--- config.mk ---
export PLATFORM = ihp-sg13g2
export DESIGN_NAME = cam_tx
export DESIGN_NICKNAME = d
export VERILOG_FILES = /design/src/rtl/cam_pkg.sv /design/src/rtl/cam_tx.sv
export SDC_FILE = /design/constraint.sdc
export NUM_CORES = 1
export LEC_CHECK = 0
export ABC_AREA = 1
export CORE_MARGIN = 24
export CORE_UTILIZATION = 48
export DETAILED_ROUTE_END_ITERATION = 10
export DONT_BUFFER_PORTS = 1
export GPL_ROUTABILITY_DRIVEN = 0
export PLACE_DENSITY = 0.65
export SYNTH_ARGS = -nofsm -noshare
export SYNTH_HDL_FRONTEND = slang
export SYNTH_SLANG_ARGS = --single-unit
--- constraint.sdc ---
create_clock -name pclk -period 2.2 [get_ports pclk]
set_input_delay 0.55 -clock pclk [delete_from_list [all_inputs] [get_ports pclk]]
set_output_delay 0.55 -clock pclk [all_outputs]
set_load 0.02 [all_outputs]
--- src/rtl/cam_pkg.sv ---
// Shared DVP camera definitions: FSM encoding, pixel widths
// and RGB444 byte packing used by transmit and capture sides.
package cam_pkg;

  localparam int PIX_ADDR_W = 19;
  localparam int PIX_DATA_W = 12;

  localparam logic [3:0] BYTE0_HI = 4'h0;

  typedef enum logic [2:0] {
    ST_IDLE,
    ST_VSYNC,
    ST_VBP,
    ST_ACTIVE,
    ST_HBLANK,
    ST_VFP
  } cam_state_t;

  function automatic logic [7:0] dvp_byte0(
    input logic [3:0] r
  );
    return {BYTE0_HI, r};
  endfunction

  function automatic logic [7:0] dvp_byte1(
    input logic [3:0] g,
    input logic [3:0] b
  );
    return {g, b};
  endfunction

endpackage

--- src/rtl/cam_tx.sv ---
// DVP camera transmitter: streams an RGB444 frame buffer as
// vsync/href/D byte pairs with frame-buffer prefetch.
module cam_tx
  import cam_pkg::*;
#(
  parameter int H_ACTIVE  = 640,
  parameter int V_ACTIVE  = 480,
  parameter int H_BLANK   = 144,
  parameter int VSYNC_CYC = 4704,
  parameter int VBP_CYC   = 16464,
  parameter int VFP_CYC   = 14112
) (
  input  logic                  pclk,
  input  logic                  rst,
  input  logic                  en,
  output logic [PIX_ADDR_W-1:0] rd_addr,
  output logic                  rd_en,
  input  logic [PIX_DATA_W-1:0] rd_data,
  output logic                  vsync,
  output logic                  href,
  output logic [7:0]            D,
  output logic                  frame_done,
  output logic                  busy
);

  localparam logic [11:0] COL_LAST =
    12'(2 * H_ACTIVE - 1);
  localparam logic [11:0] COL_PRE =
    12'(2 * H_ACTIVE - 2);
  localparam logic [9:0] LINE_LAST =
    10'(V_ACTIVE - 1);
  localparam logic [15:0] VS_LAST =
    16'(VSYNC_CYC - 1);
  localparam logic [15:0] VBP_LAST =
    16'(VBP_CYC - 1);
  localparam logic [15:0] VBP_PRE =
    16'(VBP_CYC - 2);
  localparam logic [15:0] HB_LAST =
    16'(H_BLANK - 1);
  localparam logic [15:0] HB_PRE =
    16'(H_BLANK - 2);
  localparam logic [15:0] VFP_LAST =
    16'(VFP_CYC - 1);
  localparam logic [PIX_ADDR_W-1:0] ADDR_LAST =
    PIX_ADDR_W'(H_ACTIVE * V_ACTIVE - 1);

  cam_state_t  state;
  logic [15:0] cnt;
  logic [11:0] col;
  logic [9:0]  line;
  logic [7:0]  pix;
  logic        wrap;
  logic        issue;

  // Reads run two cycles ahead of the byte0 slot of each pixel.
  always_comb begin
    issue = 1'b0;
    case (state)
      ST_VBP:
        issue = (cnt == VBP_PRE);
      ST_HBLANK:
        issue = (cnt == HB_PRE) &&
                (line != LINE_LAST);
      ST_ACTIVE:
        issue = !col[0] && (col < COL_PRE);
      default:
        issue = 1'b0;
    endcase
  end

  always_ff @(posedge pclk) begin
    if (rst) begin
      state      <= ST_IDLE;
      cnt        <= '0;
      col        <= '0;
      line       <= '0;
      pix        <= '0;
      wrap       <= 1'b0;
      vsync      <= 1'b0;
      href       <= 1'b0;
      D          <= '0;
      rd_en      <= 1'b0;
      rd_addr    <= '0;
      frame_done <= 1'b0;
      busy       <= 1'b0;
    end else begin
      vsync      <= (state == ST_VSYNC);
      href       <= (state == ST_ACTIVE);
      busy       <= (state != ST_IDLE);
      rd_en      <= issue;
      frame_done <= wrap;
      wrap       <= 1'b0;
      D          <= 8'h00;

      if (state == ST_ACTIVE) begin
        if (!col[0]) begin
          D   <= dvp_byte0(rd_data[11:8]);
          pix <= rd_data[7:0];
        end else begin
          D <= dvp_byte1(pix[7:4], pix[3:0]);
        end
      end

      // Advance after each strobe; hold at the last pixel.
      if (state == ST_VSYNC)
        rd_addr <= '0;
      else if (rd_en && rd_addr != ADDR_LAST)
        rd_addr <= rd_addr + PIX_ADDR_W'(1);

      unique case (state)
        ST_IDLE: begin
          if (en)
            state <= ST_VSYNC;
        end
        ST_VSYNC: begin
          cnt <= cnt + 16'd1;
          if (cnt == VS_LAST) begin
            state <= ST_VBP;
            cnt   <= '0;
          end
        end
        ST_VBP: begin
          cnt <= cnt + 16'd1;
          if (cnt == VBP_LAST) begin
            state <= ST_ACTIVE;
            cnt   <= '0;
            col   <= '0;
            line  <= '0;
          end
        end
        ST_ACTIVE: begin
          col <= col + 12'd1;
          if (col == COL_LAST) begin
            state <= ST_HBLANK;
            col   <= '0;
            cnt   <= '0;
          end
        end
        ST_HBLANK: begin
          cnt <= cnt + 16'd1;
          if (cnt == HB_LAST) begin
            cnt <= '0;
            if (line == LINE_LAST) begin
              state <= ST_VFP;
            end else begin
              state <= ST_ACTIVE;
              line  <= line + 10'd1;
              col   <= '0;
            end
          end
        end
        ST_VFP: begin
          cnt <= cnt + 16'd1;
          if (cnt == VFP_LAST) begin
            cnt   <= '0;
            wrap  <= 1'b1;
            state <= en ? ST_VSYNC : ST_IDLE;
          end
        end
        default: state <= ST_IDLE;
      endcase
    end
  end

endmodule

--- ihp-sg13g2_excerpts/config.mk ---
# From ihp-sg13g2/config.mk (excerpt)
# The design's config.mk overrides what is set with ?=.
export DONT_USE_CELLS += \
sg13g2_lgcp_1 \
sg13g2_sighold \
sg13g2_slgcp_1 \
sg13g2_dfrbp_2
export IO_PLACER_V ?= Metal2
export IO_PLACER_H ?= Metal3
export MIN_ROUTING_LAYER    ?= Metal2
export MAX_ROUTING_LAYER    ?= Metal5
--- ihp-sg13g2_excerpts/tech.lef ---
# From ihp-sg13g2/lef/sg13g2_tech.lef (excerpt)
LAYER Metal1
  TYPE ROUTING ;
  DIRECTION HORIZONTAL ;
  PITCH 0.42 ;
  WIDTH 0.16 ;
END Metal1
LAYER Metal2
  TYPE ROUTING ;
  DIRECTION VERTICAL ;
  PITCH 0.48 ;
  WIDTH 0.20 ;
END Metal2
LAYER Metal3
  TYPE ROUTING ;
  DIRECTION HORIZONTAL ;
  PITCH 0.42 ;
  WIDTH 0.20 ;
END Metal3
LAYER Metal4
  TYPE ROUTING ;
  DIRECTION VERTICAL ;
  PITCH 0.48 ;
  WIDTH 0.20 ;
END Metal4
LAYER Metal5
  TYPE ROUTING ;
  DIRECTION HORIZONTAL ;
  PITCH 0.42 ;
  WIDTH 0.20 ;
END Metal5
# From ihp-sg13g2/lef/sg13g2_stdcell.lef (excerpt)
SITE CoreSite
  CLASS CORE ;
  SIZE 0.48 BY 3.78 ;
END CoreSite
--- ihp-sg13g2_excerpts/setRC.tcl ---
# From ihp-sg13g2/setRC.tcl (excerpt)
# Resistance in kohm and capacitance in pF, per um of wire. Final timing uses extracted values instead.
set_layer_rc -layer Metal2 -resistance 2.53519E-03 -capacitance 1.69121E-04
set_layer_rc -layer Metal3 -resistance 1.54329E-03 -capacitance 1.82832E-04
set_layer_rc -layer Metal4 -resistance 6.31424E-04 -capacitance 1.66454E-04
set_layer_rc -layer Metal5 -resistance 6.84051E-04 -capacitance 8.57431E-05
set_wire_rc -signal -resistance 2.07259E-03 -capacitance 1.73072E-04
set_wire_rc -clock -resistance 2.48603E-03 -capacitance 1.44812E-04
--- ihp-sg13g2_excerpts/cells.lib ---
/* Parts of the Liberty data used for synthesis and timing (excerpt, values as in the source). It
   holds, for a selection of cell families, the type with the most instances after synthesis of run
   1. It also covers part of the worst setup path after layout of run 1. Delay tables are given for
   some arcs of that path, cut to the rows and columns near its slews and loads. Of an arc's
   conditions, only those that set its delay on the path are kept. The other tables are samples, cut
   to their first index points. Other cells, attributes and tables are omitted. */
/* ihp-sg13g2/lib/sg13g2_stdcell_typ_1p20V_25C.lib */
library (sg13g2_stdcell_typ_1p20V_25C) {
  delay_model : table_lookup;
  capacitive_load_unit (1,pf);
  leakage_power_unit : "1pW";
  time_unit : "1ns";
  voltage_unit : "1V";
  nom_temperature : 25;
  nom_voltage : 1.2;
  operating_conditions (sg13g2_stdcell_typ_1p20V_25C) {
    process : 1;
    temperature : 25;
    voltage : 1.2;
  }
  power_lut_template (POWER_7x7ds1) {
    variable_1 : input_transition_time;
    variable_2 : total_output_net_capacitance;
  }
  lu_table_template (TIMING_DELAY_7x7ds1) {
    variable_1 : input_net_transition;
    variable_2 : total_output_net_capacitance;
  }
  power_lut_template (passive_POWER_7x1ds1) {
    variable_1 : input_transition_time;
  }
  cell (sg13g2_a221oi_1) {
    area : 14.5152;
    pin (Y) {
      direction : "output";
      function : "!((A1*A2)+(B1*B2)+C1)";
      timing () {
        related_pin : "B1";
        timing_sense : negative_unate;
        timing_type : combinational;
        when : "(A1 * !A2 * B2 * !C1)";
        cell_rise (TIMING_DELAY_7x7ds1) {
          index_1 ("0.0186, 0.0966");
          index_2 ("0.001, 0.0234, 0.039");
          values ( \
            "0.0954356, 0.296232, 0.433787", \
            "0.122105, 0.32595, 0.464102" \
          );
        }
      }
    }
    pin (A1) {
      direction : "input";
      capacitance : 0.00296655;
    }
    pin (A2) {
      direction : "input";
      capacitance : 0.00300247;
    }
    pin (B1) {
      direction : "input";
      capacitance : 0.00292453;
    }
    pin (B2) {
      direction : "input";
      capacitance : 0.00302059;
    }
    pin (C1) {
      direction : "input";
      capacitance : 0.0028559;
    }
  }
  cell (sg13g2_buf_1) {
    area : 7.2576;
    pin (X) {
      direction : "output";
      function : "A";
      timing () {
        related_pin : "A";
        timing_sense : positive_unate;
        timing_type : combinational;
        cell_rise (TIMING_DELAY_7x7ds1) {
          index_1 ("0.174, 0.3294");
          index_2 ("0.0234, 0.039");
          values ( \
            "0.170779, 0.214343", \
            "0.202704, 0.246186" \
          );
        }
      }
    }
    pin (A) {
      direction : "input";
      capacitance : 0.00226339;
    }
  }
  cell (sg13g2_dfrbpq_1) {
    area : 48.9888;
    cell_leakage_power : 510.516;
    pin (Q) {
      direction : "output";
      function : "IQ";
      timing () {
        related_pin : "CLK";
        timing_sense : non_unate;
        timing_type : rising_edge;
        cell_fall (TIMING_DELAY_7x7ds1) {
          index_1 ("0.0186, 0.0966, 0.174");
          index_2 ("0.0234, 0.039, 0.0648, 0.108");
          values ( \
            "0.209118, 0.243731, 0.300859, 0.396453", \
            "0.246853, 0.281603, 0.338701, 0.434144", \
            "0.272107, 0.306819, 0.363899, 0.459339" \
          );
        }
      }
    }
    pin (CLK) {
      direction : "input";
      capacitance : 0.00276968;
      internal_power () {
        rise_power (passive_POWER_7x1ds1) {
          index_1 ("0.0186, 0.0966");
          values ( \
            "0.0110468, 0.0106605" \
          );
        }
      }
    }
    pin (D) {
      direction : "input";
      capacitance : 0.00141962;
    }
    pin (RESET_B) {
      direction : "input";
      capacitance : 0.00508666;
    }
    ff (IQ,IQN) {
      clear : "RESET_B'";
      clocked_on : "CLK";
      next_state : "D";
    }
  }
  cell (sg13g2_inv_1) {
    area : 5.4432;
    cell_leakage_power : 63.0032;
    pin (Y) {
      direction : "output";
      function : "!(A)";
    }
    pin (A) {
      direction : "input";
      capacitance : 0.00286745;
    }
  }
  cell (sg13g2_inv_8) {
    area : 18.144;
    pin (Y) {
      direction : "output";
      function : "!(A)";
      timing () {
        related_pin : "A";
        timing_sense : negative_unate;
        timing_type : combinational;
        cell_rise (TIMING_DELAY_7x7ds1) {
          index_1 ("0.0186, 0.0966, 0.174, 0.3294");
          index_2 ("0.001, 0.1872");
          values ( \
            "0.0163317, 0.0846279", \
            "0.0300496, 0.127015", \
            "0.0366033, 0.160663", \
            "0.0441293, 0.212411" \
          );
        }
      }
    }
    pin (A) {
      direction : "input";
      capacitance : 0.0224507;
    }
  }
  cell (sg13g2_nand2_1) {
    area : 7.2576;
    cell_leakage_power : 81.2456;
    pin (Y) {
      direction : "output";
      function : "!(A*B)";
      internal_power () {
        related_pin : "B";
        rise_power (POWER_7x7ds1) {
          index_1 ("0.0186, 0.0966, 0.174");
          index_2 ("0.001, 0.0234, 0.039");
          values ( \
            "0.00191815, 0.00206323, 0.00203896", \
            "0.00176814, 0.00192937, 0.00193448", \
            "0.00188254, 0.00186873, 0.00190522" \
          );
        }
      }
    }
    pin (A) {
      direction : "input";
      capacitance : 0.00288593;
    }
    pin (B) {
      direction : "input";
      capacitance : 0.00297812;
    }
  }
  cell (sg13g2_nand2_2) {
    area : 10.8864;
    pin (Y) {
      direction : "output";
      function : "!(A*B)";
      timing () {
        related_pin : "A";
        timing_sense : negative_unate;
        timing_type : combinational;
        cell_rise (TIMING_DELAY_7x7ds1) {
          index_1 ("0.0966, 0.174, 0.3294");
          index_2 ("0.001, 0.0468, 0.078");
          values ( \
            "0.0389719, 0.129352, 0.17423", \
            "0.0479238, 0.162963, 0.213153", \
            "0.0586559, 0.215349, 0.278572" \
          );
        }
      }
    }
    pin (A) {
      direction : "input";
      capacitance : 0.00559162;
    }
    pin (B) {
      direction : "input";
      capacitance : 0.00571313;
    }
  }
  cell (sg13g2_nand2b_1) {
    area : 9.072;
    pin (Y) {
      direction : "output";
      function : "!(!A_N*B)";
      timing () {
        related_pin : "B";
        timing_sense : negative_unate;
        timing_type : combinational;
        cell_fall (TIMING_DELAY_7x7ds1) {
          index_1 ("0.0966, 0.174");
          index_2 ("0.001, 0.0234, 0.039");
          values ( \
            "0.0611691, 0.167966, 0.232847", \
            "0.0754259, 0.198831, 0.266945" \
          );
        }
      }
    }
    pin (A_N) {
      direction : "input";
      capacitance : 0.00224218;
    }
    pin (B) {
      direction : "input";
      capacitance : 0.00302537;
    }
  }
  cell (sg13g2_nor2_2) {
    area : 10.8864;
    pin (Y) {
      direction : "output";
      function : "!(A+B)";
      timing () {
        related_pin : "B";
        timing_sense : negative_unate;
        timing_type : combinational;
        cell_rise (TIMING_DELAY_7x7ds1) {
          index_1 ("0.174, 0.3294, 0.6408");
          index_2 ("0.001, 0.0234");
          values ( \
            "0.062146, 0.161613", \
            "0.0767924, 0.204997", \
            "0.0960221, 0.26652" \
          );
        }
      }
    }
    pin (A) {
      direction : "input";
      capacitance : 0.00580332;
    }
    pin (B) {
      direction : "input";
      capacitance : 0.00560432;
    }
  }
}
Use of the excerpt's cells after synthesis of run 1
- cells by type (cell ; number ; area of all instances (sq um)):
    dfrbpq_1 ; 82 ; 4017.1
    nand2_1 ; 67 ; 486.3
    inv_1 ; 65 ; 353.8
    nor2_2 ; 10 ; 108.9
    nand2b_1 ; 7 ; 63.5
    buf_1 ; 6 ; 43.5
    inv_8 ; 3 ; 54.4
    a221oi_1 ; 3 ; 43.5
    nand2_2 ; 3 ; 32.7
    other types (23) ; 267 ; 2474.8
    total ; 513 ; 7678.5

Cell delays on the worst setup path of the routed design of run 1
With extracted wires. A load is pins plus wire; the timer also models wire resistance, so a delay can differ from the table's value at that load.
- path type: register to register
- launch clock arrival: 0.3304 ns
- arc by arc (cell ; pins ; edges ; input wire delay (ns) ; input slew (ns) ; load capacitance (pF) ; cell delay (ns)):
    dfrbpq_1 ; CLK -> Q ; rise -> fall ; 0.0000 ; 0.0344 ; 0.0398 ; 0.2528
    inv_8 ; A -> Y ; fall -> rise ; 0.0003 ; 0.1267 ; 0.0157 ; 0.0411
    nand4_1 ; D -> Y ; rise -> fall ; 0.0002 ; 0.0331 ; 0.0181 ; 0.2242
    nor2_2 ; B -> Y ; fall -> rise ; 0.0002 ; 0.2248 ; 0.0074 ; 0.0982
    nand3_1 ; B -> Y ; rise -> fall ; 0.0000 ; 0.0796 ; 0.0124 ; 0.1455
    nand2_2 ; A -> Y ; fall -> rise ; 0.0001 ; 0.1473 ; 0.0129 ; 0.0725
    nand2_2 ; B -> Y ; rise -> fall ; 0.0001 ; 0.0568 ; 0.0192 ; 0.0872
    nor2b_1 ; A -> Y ; fall -> rise ; 0.0001 ; 0.0716 ; 0.0219 ; 0.1824
    buf_1 ; A -> X ; rise -> rise ; 0.0004 ; 0.1973 ; 0.0374 ; 0.2145
    nand2b_1 ; B -> Y ; rise -> fall ; 0.0005 ; 0.1584 ; 0.0079 ; 0.1095
    a221oi_1 ; B1 -> Y ; fall -> rise ; 0.0000 ; 0.0716 ; 0.0038 ; 0.1386
- data arrival time: 1.8991 ns
- required time: 2.3855 ns
- slack: 0.4864 ns

==> reports/metrics.yaml, run 1 <==
cts_root_buf: "buf_4"
core_mm2: 0.0153
syn_area_per_cell_um2: 15.0
drv_fanout: 1
required_ns: 2.39
firstDrtPassIters: 4
num_vias: 3403
insertion_delay_ns: 0.33
max_freq_mhz: 584
ys_warn_count: 1
worstMarginPinSlew_ns: 0.352
startpoint_type: "flop"
max-cap-violations: 0
post_drt_wl_per_cell_um: 20.3
hpwlAfterDp_um: 10000
layout_common_cells: "dfrbpq_1 (82), tiehi (82), inv_1 (79)"
cts.sinks: 82
period_needed_ns: 1.71
yosysSeqAreaShare: 0.523
r2r-start: "cnt[13]"
postCtsSetupBuffers: 0
grt_first_pass_wirelength_um: 20600
slew_violations: 0
yosysTopAreaCellShare: 0.523
die_h_um: 174
leakagePower_uw: 0.439
critPathArrivalTime_ns: 1.90
crit_path_end_kind: "flop"
crit_start: "cnt[13]"
critical_path_class: "flop to flop"
rows: 32
dr_wl_metal3_um: 5940
ios: 47
ys_ff_latch: 82
yosysUniqueCellTypes: 32
finalHoldViolations: 0
n_antenna_cell: 0
netlist_area_mm2: 0.00768
setup_viol: 0
wirelength_um: 12600
cts-resized-gates: 0
hold_path_depth: 1
outcome: "finished with violations"
start_util: 0.503
grt_overflow_total: 0
power.density_mw_per_mm2: 421
area_growth_pct: 12.9
drive_gt1_frac: 0.0835
vdd_drop_max_mv: 6.34
slew_headroom: 0.860
drc: 0
setup_tns_ns: 0
grt_util_all_layers: 0.0579
port_buffers: 0
path_max_fanout: 8
rsz0062_at_grt: "false"
yosys.area.top_type: "dfrbpq_1"
cts_made_buffers: 17
metal4_length_um: 354
violations: "max-fanout violations"
clock_path_buffers: 2
ctsHoldBuffers: 0
antenna_left: 0
die_w_um: 174
final_nets: 626
antenna_found_initial: 0
syn_inst: 513
worstHoldPathType: "flop to flop"
hold_path.startpoint: "wrap"
synth_area_leaders: "dfrbpq_1 (52%), nand2_1 (6.3%), a21oi_1 (5.8%), nor3_1 (5.3%), nor2_1 (5.2%)"
fill_cells: 873
cts_htree_levels: 4
die-area_mm2: 0.0304
grt_max_degree: 20
period_share: 0.779
tapcell.inserted: 0
skew_ns: 0.00607
post_drt_via_cell_ratio: 5.46
finalPower_uw: 3650
wl_metal2_um: 6350
drt_iter0_markers: 150
grt_pass1_vias: 3395
r2r_setup_slack_ns: 0.49
rr_worst_depth: 10
clkTransAtPathRegs_ns: 0.04
cts_tree: "done"
-- cell families (layout without fill, tap and decap cells) --
group                  after synthesis  after routing  share of synthesized area
XOR/XNOR                             4              4                    0.00756
other                                1             82                   0.000945
AO/OA/AOI/OAI                       80             80                     0.0981
flip-flops                          82             82                      0.523
buffers and inverters               90            119                     0.0822
AND/OR/NAND/NOR                    256            256                      0.288
-- cell type report --
class	instances	area [um2]	share of cell area
timing repair buffer	9	65.3	0.00753
clock buffer	17	392	0.0452
sequential	82	4020	0.463
multi-input combinational	340	3020	0.349
tie	82	595	0.0686
clock inverter	14	76.2	0.00879
inverter	79	503	0.0580
-- path summary, 6_finish.rpt --
check / to
worst max-delay path: line[4]
worst min-delay path: frame_done
worst max register to register: line[4]
worst min register to register: frame_done
-- worst max-delay path, stage by stage, from the launching register on --
cell and delay [ns]:
dfrbpq_1 0.25, inv_8 0.04, nand4_1 0.22, nor2_2 0.10, nand3_1 0.15, nand2_2 0.07, nand2_2 0.09, nor2b_1 0.18
buf_1 0.21, nand2b_1 0.11, a221oi_1 0.14
-- power by group --
group	total, uW	internal, uW	switching, uW
Combinational	500	148	352
Clock	969	567	401
Sequential	2180	2130	52.2
Total	3650	2850	806
-- through the flow --
step	instances	area (um2)	utilization	hold WS, ns	setup slack [ns]
after floorplan	594	8270	-	0.246	0.799
after CTS	623	8670	0.568	0.269	0.493
final	623	8670	0.568	0.262	0.486
after global placement	592	8200	0.537	0.252	0.525
after detailed placement	592	8200	0.537	0.251	0.511
after global routing	623	8670	0.568	0.258	0.331
-- per-layer routing --
layer,GRT usage,up-vias,share of wire
Metal5,0,-,0
Metal3,0.0984,51,0.47
Metal1,-,1876,-
Metal4,0.000579,0,0.028
Metal2,0.137,1476,0.50
-- synthesized netlist by cell type (all sizes together) --
| master | count |
|---|---|
| a21oi | 51 |
| a221oi | 3 |
| and2 | 3 |
| and3 | 2 |
| buf | 11 |
| dfrbpq | 82 |
| inv | 79 |
| nand2 | 70 |
| nand2b | 8 |
| nand3 | 24 |
| nand3b | 1 |
| nand4 | 12 |
| nor2 | 65 |
| nor2b | 13 |
| nor3 | 49 |
| nor4 | 9 |
| o21ai | 26 |
| tiehi | 1 |
| xnor2 | 3 |
| xor2 | 1 |
-- sequential cells by signal, indices dropped and copies added (netlist names) --
register    cells
vsync           1
state           3
busy            1
rd_en           1
pix             8
frame_done      1
wrap            1
line           10
rd_addr        19
D               8
col            12
href            1
cnt            16
Note: power is estimated with default switching activity, not from simulation.
==> inputs of run 2 (changes only) <==
Settings changed: PLACE_DENSITY 0.65 to 0.68.
Clock period 2.2 ns to 1.4 ns, I/O delays scaled along.
==> run 2 against run 1 <==
  * The run ends with max-fanout violations, negative setup slack unresolved
  * Largest power group unchanged
  * Routed wire length is 21% higher
  * Cell count is 24% higher
  * Design area is 18% higher
  * Clock skew is 0.0015 ns lower
==> reports/metrics.yaml, run 2 (synthesis gave the netlist of run 1 again) <==
outcome: "finished with violations"
violations: "max-fanout violations, negative setup slack"
die_h_um: 174
path_buf_inv: 4
cts_htree_levels: 4
max-cap-violations: 0
core_mm2: 0.0153
grt_overflow_total: 0
antenna_left: 0
required_ns: 1.60
finalHoldViolations: 0
final_common_cell: "buf_1"
drc: 0
die_w_um: 174
period_needed_ns: 1.46
cpPeakStageDelay_ns: 0.21
grt_pass1_vias: 3904
power.density_mw_per_mm2: 608
antenna_found_initial: 0
critPathArrivalTime_ns: 1.67
leakagePower_uw: 0.364
clkTransAtPathRegs_ns: 0.04
n_antenna_cell: 0
postLayoutCoreUtil: 0.671
worstMarginPinSlew_ns: 0.248
grt_util_all_layers: 0.0644
cp_top_family: "simple AND/OR/NAND/NOR gates"
drt_iter0_markers: 215
hpwlAfterDp_um: 11100
vdd_drop_max_mv: 30.0
crit_chain: "inv_8, nand4_1, buf_2, nor3_2, nand2_2, nand2_2, nand2_2, a21oi_2, buf_2, buf_8, nand2b_2, nor2_2, nor2_1, nor3_1"
cpMaxStageDelayCell: "dfrbpq_2"
skew_ns: 0.00460
port_buffers: 0
drive_gt1_frac: 0.190
firstDrtPassIters: 5
cpMostUsedCell: "nand2_2"
dp_slack_ns: -0.0475
ios: 47
setup_viol: 14
grt_max_degree: 20
largest_reg_flops: 19
layout_common_cells: "buf_1 (142), tiehi (82), dfrbpq_1 (70), inv_1 (70), nand2_1 (51)"
cts_tree: "done"
wirelength_um: 15300
rsz0062_at_grt: "true"
ctsHoldBuffers: 0
start_util: 0.503
critical_path_class: "flop to flop"
worstHoldPathType: "input pin to flop"
drv_fanout: 1
rows: 32
largestRegisters: "rd_addr: 19 flops, cnt: 16 flops, col: 12 flops"
grt_first_pass_wirelength_um: 23100
post_drt_wl_per_cell_um: 19.8
die-area_mm2: 0.0304
slew_violations: 0
setup_slack_ns: -0.0626
area_growth_pct: 33.4
final_cell_area_mm2: 0.0102
path_max_fanout: 6
period_share: 1.04
max_freq_mhz: 684
finalPower_uw: 6220
cts.sinks: 82
final_nets: 776
startpoint_type: "flop"
dpl-instance-area_mm2: 0.00905
cts_root_buf: "buf_4"
crit_path_end_kind: "flop"
insertion_delay_ns: 0.33
post_drt_via_cell_ratio: 5.27
num_vias: 4071
tapcell.inserted: 0
clock_path_buffers: 2
slew_headroom: 0.901
cts_made_buffers: 17
largest-register: "rd_addr"
==> run 2: what timing repair did <==
action	in CTS	in global routing
gates resized for setup	4	88
setup buffers	11	27
setup endpoints to repair	16	43
pin swaps	3	30
==> run 2: final timing paths <==
| kind | depth (start not counted) | start | slack, ns | to |
|---|---|---|---|---|
| max | 14 | cnt[13] | -0.06 | col[6] |
| min reg2reg | 1 | wrap | 0.25 | frame_done |
| min | 1 | rst | 0.07 | frame_done |
| max reg2reg | 14 | cnt[13] | -0.06 | col[6] |
==> run 2: power breakdown <==
part / total, uW / switching (uW) / internal (uW)
clock: 1540 / 650 / 891
sequential: 3430 / 70.7 / 3350
combinational: 1260 / 733 / 523
==> run 2: metrics by stage <==
stage,TNS [ns],instances,hold WS [ns]
final,-0.332,773,0.0721
after global routing,-2.79,773,0.0566
after CTS,-0.0185,747,0.0652
after detailed placement,-0.214,705,0.246
after global placement,0,705,0.251
after floorplan,0,594,0.246
==> run 2: area by class of cell <==
cell class              count  area (um2)
inverters                  79         537
repair buffers            159        1260
fillers                   761        5030
flip-flops and latches     82        4040
clock buffers              17         392
clock inverters            14        76.2
multi-input cells         340        3340
tie cells                  82         595
==> run 2: per-layer routing <==
metal	GRT usage	wire, um
Metal2	0.161	8110
Metal3	0.102	6450
Metal4	0.000435	705
Metal5	0	0
==> inputs of run 3 (changes only) <==
Settings changed: RECOVER_POWER set to 25.
==> run 3 against run 2 <==
  * The run still ends with max-fanout violations, negative setup slack unresolved
  * Register-to-register slack barely moved
  * Non-clock buffer count did not move
  * Sequential share of layout area barely moved
==> reports/metrics.yaml, run 3 (synthesis gave the netlist of run 1 again) <==
cts_htree_levels: 4
antenna_found_initial: 0
startpoint_type: "flop"
largest-register: "rd_addr"
n_antenna_cell: 0
place_inst: 705
num_vias: 4075
skew_ns: 0.00456
r2r-start: "cnt[13]"
crit_chain: "inv_8, nand4_1, buf_2, nor3_2, nand2_2, nand2_2, nand2_2, a21oi_2, buf_2, buf_8, nand2b_2, nor2_2, nor2_1, nor3_1"
drive_gt1_frac: 0.188
period_needed_ns: 1.46
cts.sinks: 82
core_mm2: 0.0153
insertion_delay_ns: 0.33
clock_path_buffers: 2
wirelength_um: 15300
port_buffers: 0
post_drt_via_cell_ratio: 5.27
drv_fanout: 1
setup_slack_ns: -0.0598
cpPeakStageDelay_ns: 0.21
drt_iter0_markers: 223
hpwlAfterDp_um: 11100
path_buf_inv: 4
die_w_um: 174
hold_path.startpoint: "rst"
antenna_left: 0
cpMaxStageDelayCell: "dfrbpq_2"
slew_violations: 0
die_h_um: 174
cpMostUsedCell: "nand2_2"
path_max_fanout: 6
die-area_mm2: 0.0304
outcome: "finished with violations"
rsz0062_at_grt: "true"
max-cap-violations: 0
finalHoldViolations: 0
worstMarginPinSlew_ns: 0.250
wl_metal2_um: 8180
postLayoutCoreUtil: 0.670
post_drt_wl_per_cell_um: 19.7
largestRegisters: "rd_addr: 19 flops, cnt: 16 flops, col: 12 flops"
area_growth_pct: 33.3
max_freq_mhz: 685
finalPower_uw: 6220
violations: "max-fanout violations, negative setup slack"
required_ns: 1.60
grt_util_all_layers: 0.0644
slew_headroom: 0.900
grt_overflow_total: 0
final_nets: 776
fill_cells: 763
cp_top_family: "simple AND/OR/NAND/NOR gates"
layout_common_cells: "buf_1 (142), tiehi (82), inv_1 (71)"
metal4_length_um: 638
start_util: 0.503
cts_root_buf: "buf_4"
final_common_cell: "buf_1"
vdd_drop_max_mv: 30.0
crit_start: "cnt[13]"
critical_path_class: "flop to flop"
crit_path_end_kind: "flop"
setup_viol: 14
cts_made_buffers: 17
clkTransAtPathRegs_ns: 0.04
tapcell.inserted: 0
ios: 47
largest_reg_flops: 19
leakagePower_uw: 0.364
power.density_mw_per_mm2: 608
period_share: 1.04
grt_pass1_vias: 3904
critPathArrivalTime_ns: 1.66
grt_first_pass_wirelength_um: 23100
final_cells: 773
grt_max_degree: 20
drc: 0
firstDrtPassIters: 5
cts_tree: "done"
dr_wl_metal3_um: 6450
rows: 32
worstHoldPathType: "input pin to flop"
[run 3: cell count changes in the layout (fill, tap and decap cells not counted)]
| cell | previous run | this run |
|---|---|---|
| nor2_2 | 18 | 17 |
| inv_1 | 70 | 71 |
| nor2_1 | 47 | 48 |
| inv_2 | 13 | 12 |
[run 3: timing repair]
item                                    in CTS  in global routing
hold buffers                                 0                  0
pin swaps                                    3                 30
setup buffers                               11                 27
endpoints found under the setup margin      16                 43
resized for setup                            4                 88
[run 3: per-stage QoR]
step                      setup WS [ns]  TNS [ns]  hold WS, ns  cell area [um2]
after floorplan                 0.00476         0        0.246             8270
after global placement          0.00317         0        0.251             9050
after detailed placement        -0.0475    -0.214        0.246             9050
after CTS                      -0.00979   -0.0185       0.0652             9620
after global routing             -0.128     -3.04       0.0566            10200
final                           -0.0598    -0.311       0.0737            10200
[run 3: final timing paths]
check	to	slack, ns	depth (start not counted)
max reg2reg	col[6]	-0.06	14
min	frame_done	0.07	1
max	col[6]	-0.06	14
min reg2reg	frame_done	0.25	1
[run 3: area by class of cell]
| type | instances | area, um2 | area share |
|---|---|---|---|
| flip-flops and latches | 82 | 4040 | 0.395 |
| multi-input cells | 340 | 3340 | 0.326 |
| repair buffers | 159 | 1260 | 0.123 |
| tie cells | 82 | 595 | 0.0581 |
| inverters | 79 | 535 | 0.0523 |
| clock buffers | 17 | 392 | 0.0383 |
| clock inverters | 14 | 76.2 | 0.00745 |
[run 3: routing by layer]
layer   vias to the layer above  share of wire  global-route usage
Metal5                        -              0                   0
Metal4                        2          0.042            0.000435
Metal3                      113           0.42               0.102
Metal2                     1777           0.54               0.161
Metal1                     2183              -                   -
[run 3: power breakdown]
part	switching [uW]	internal, uW
combinational	734	522
sequential	69.4	3350
clock	648	891
total	1450	4770
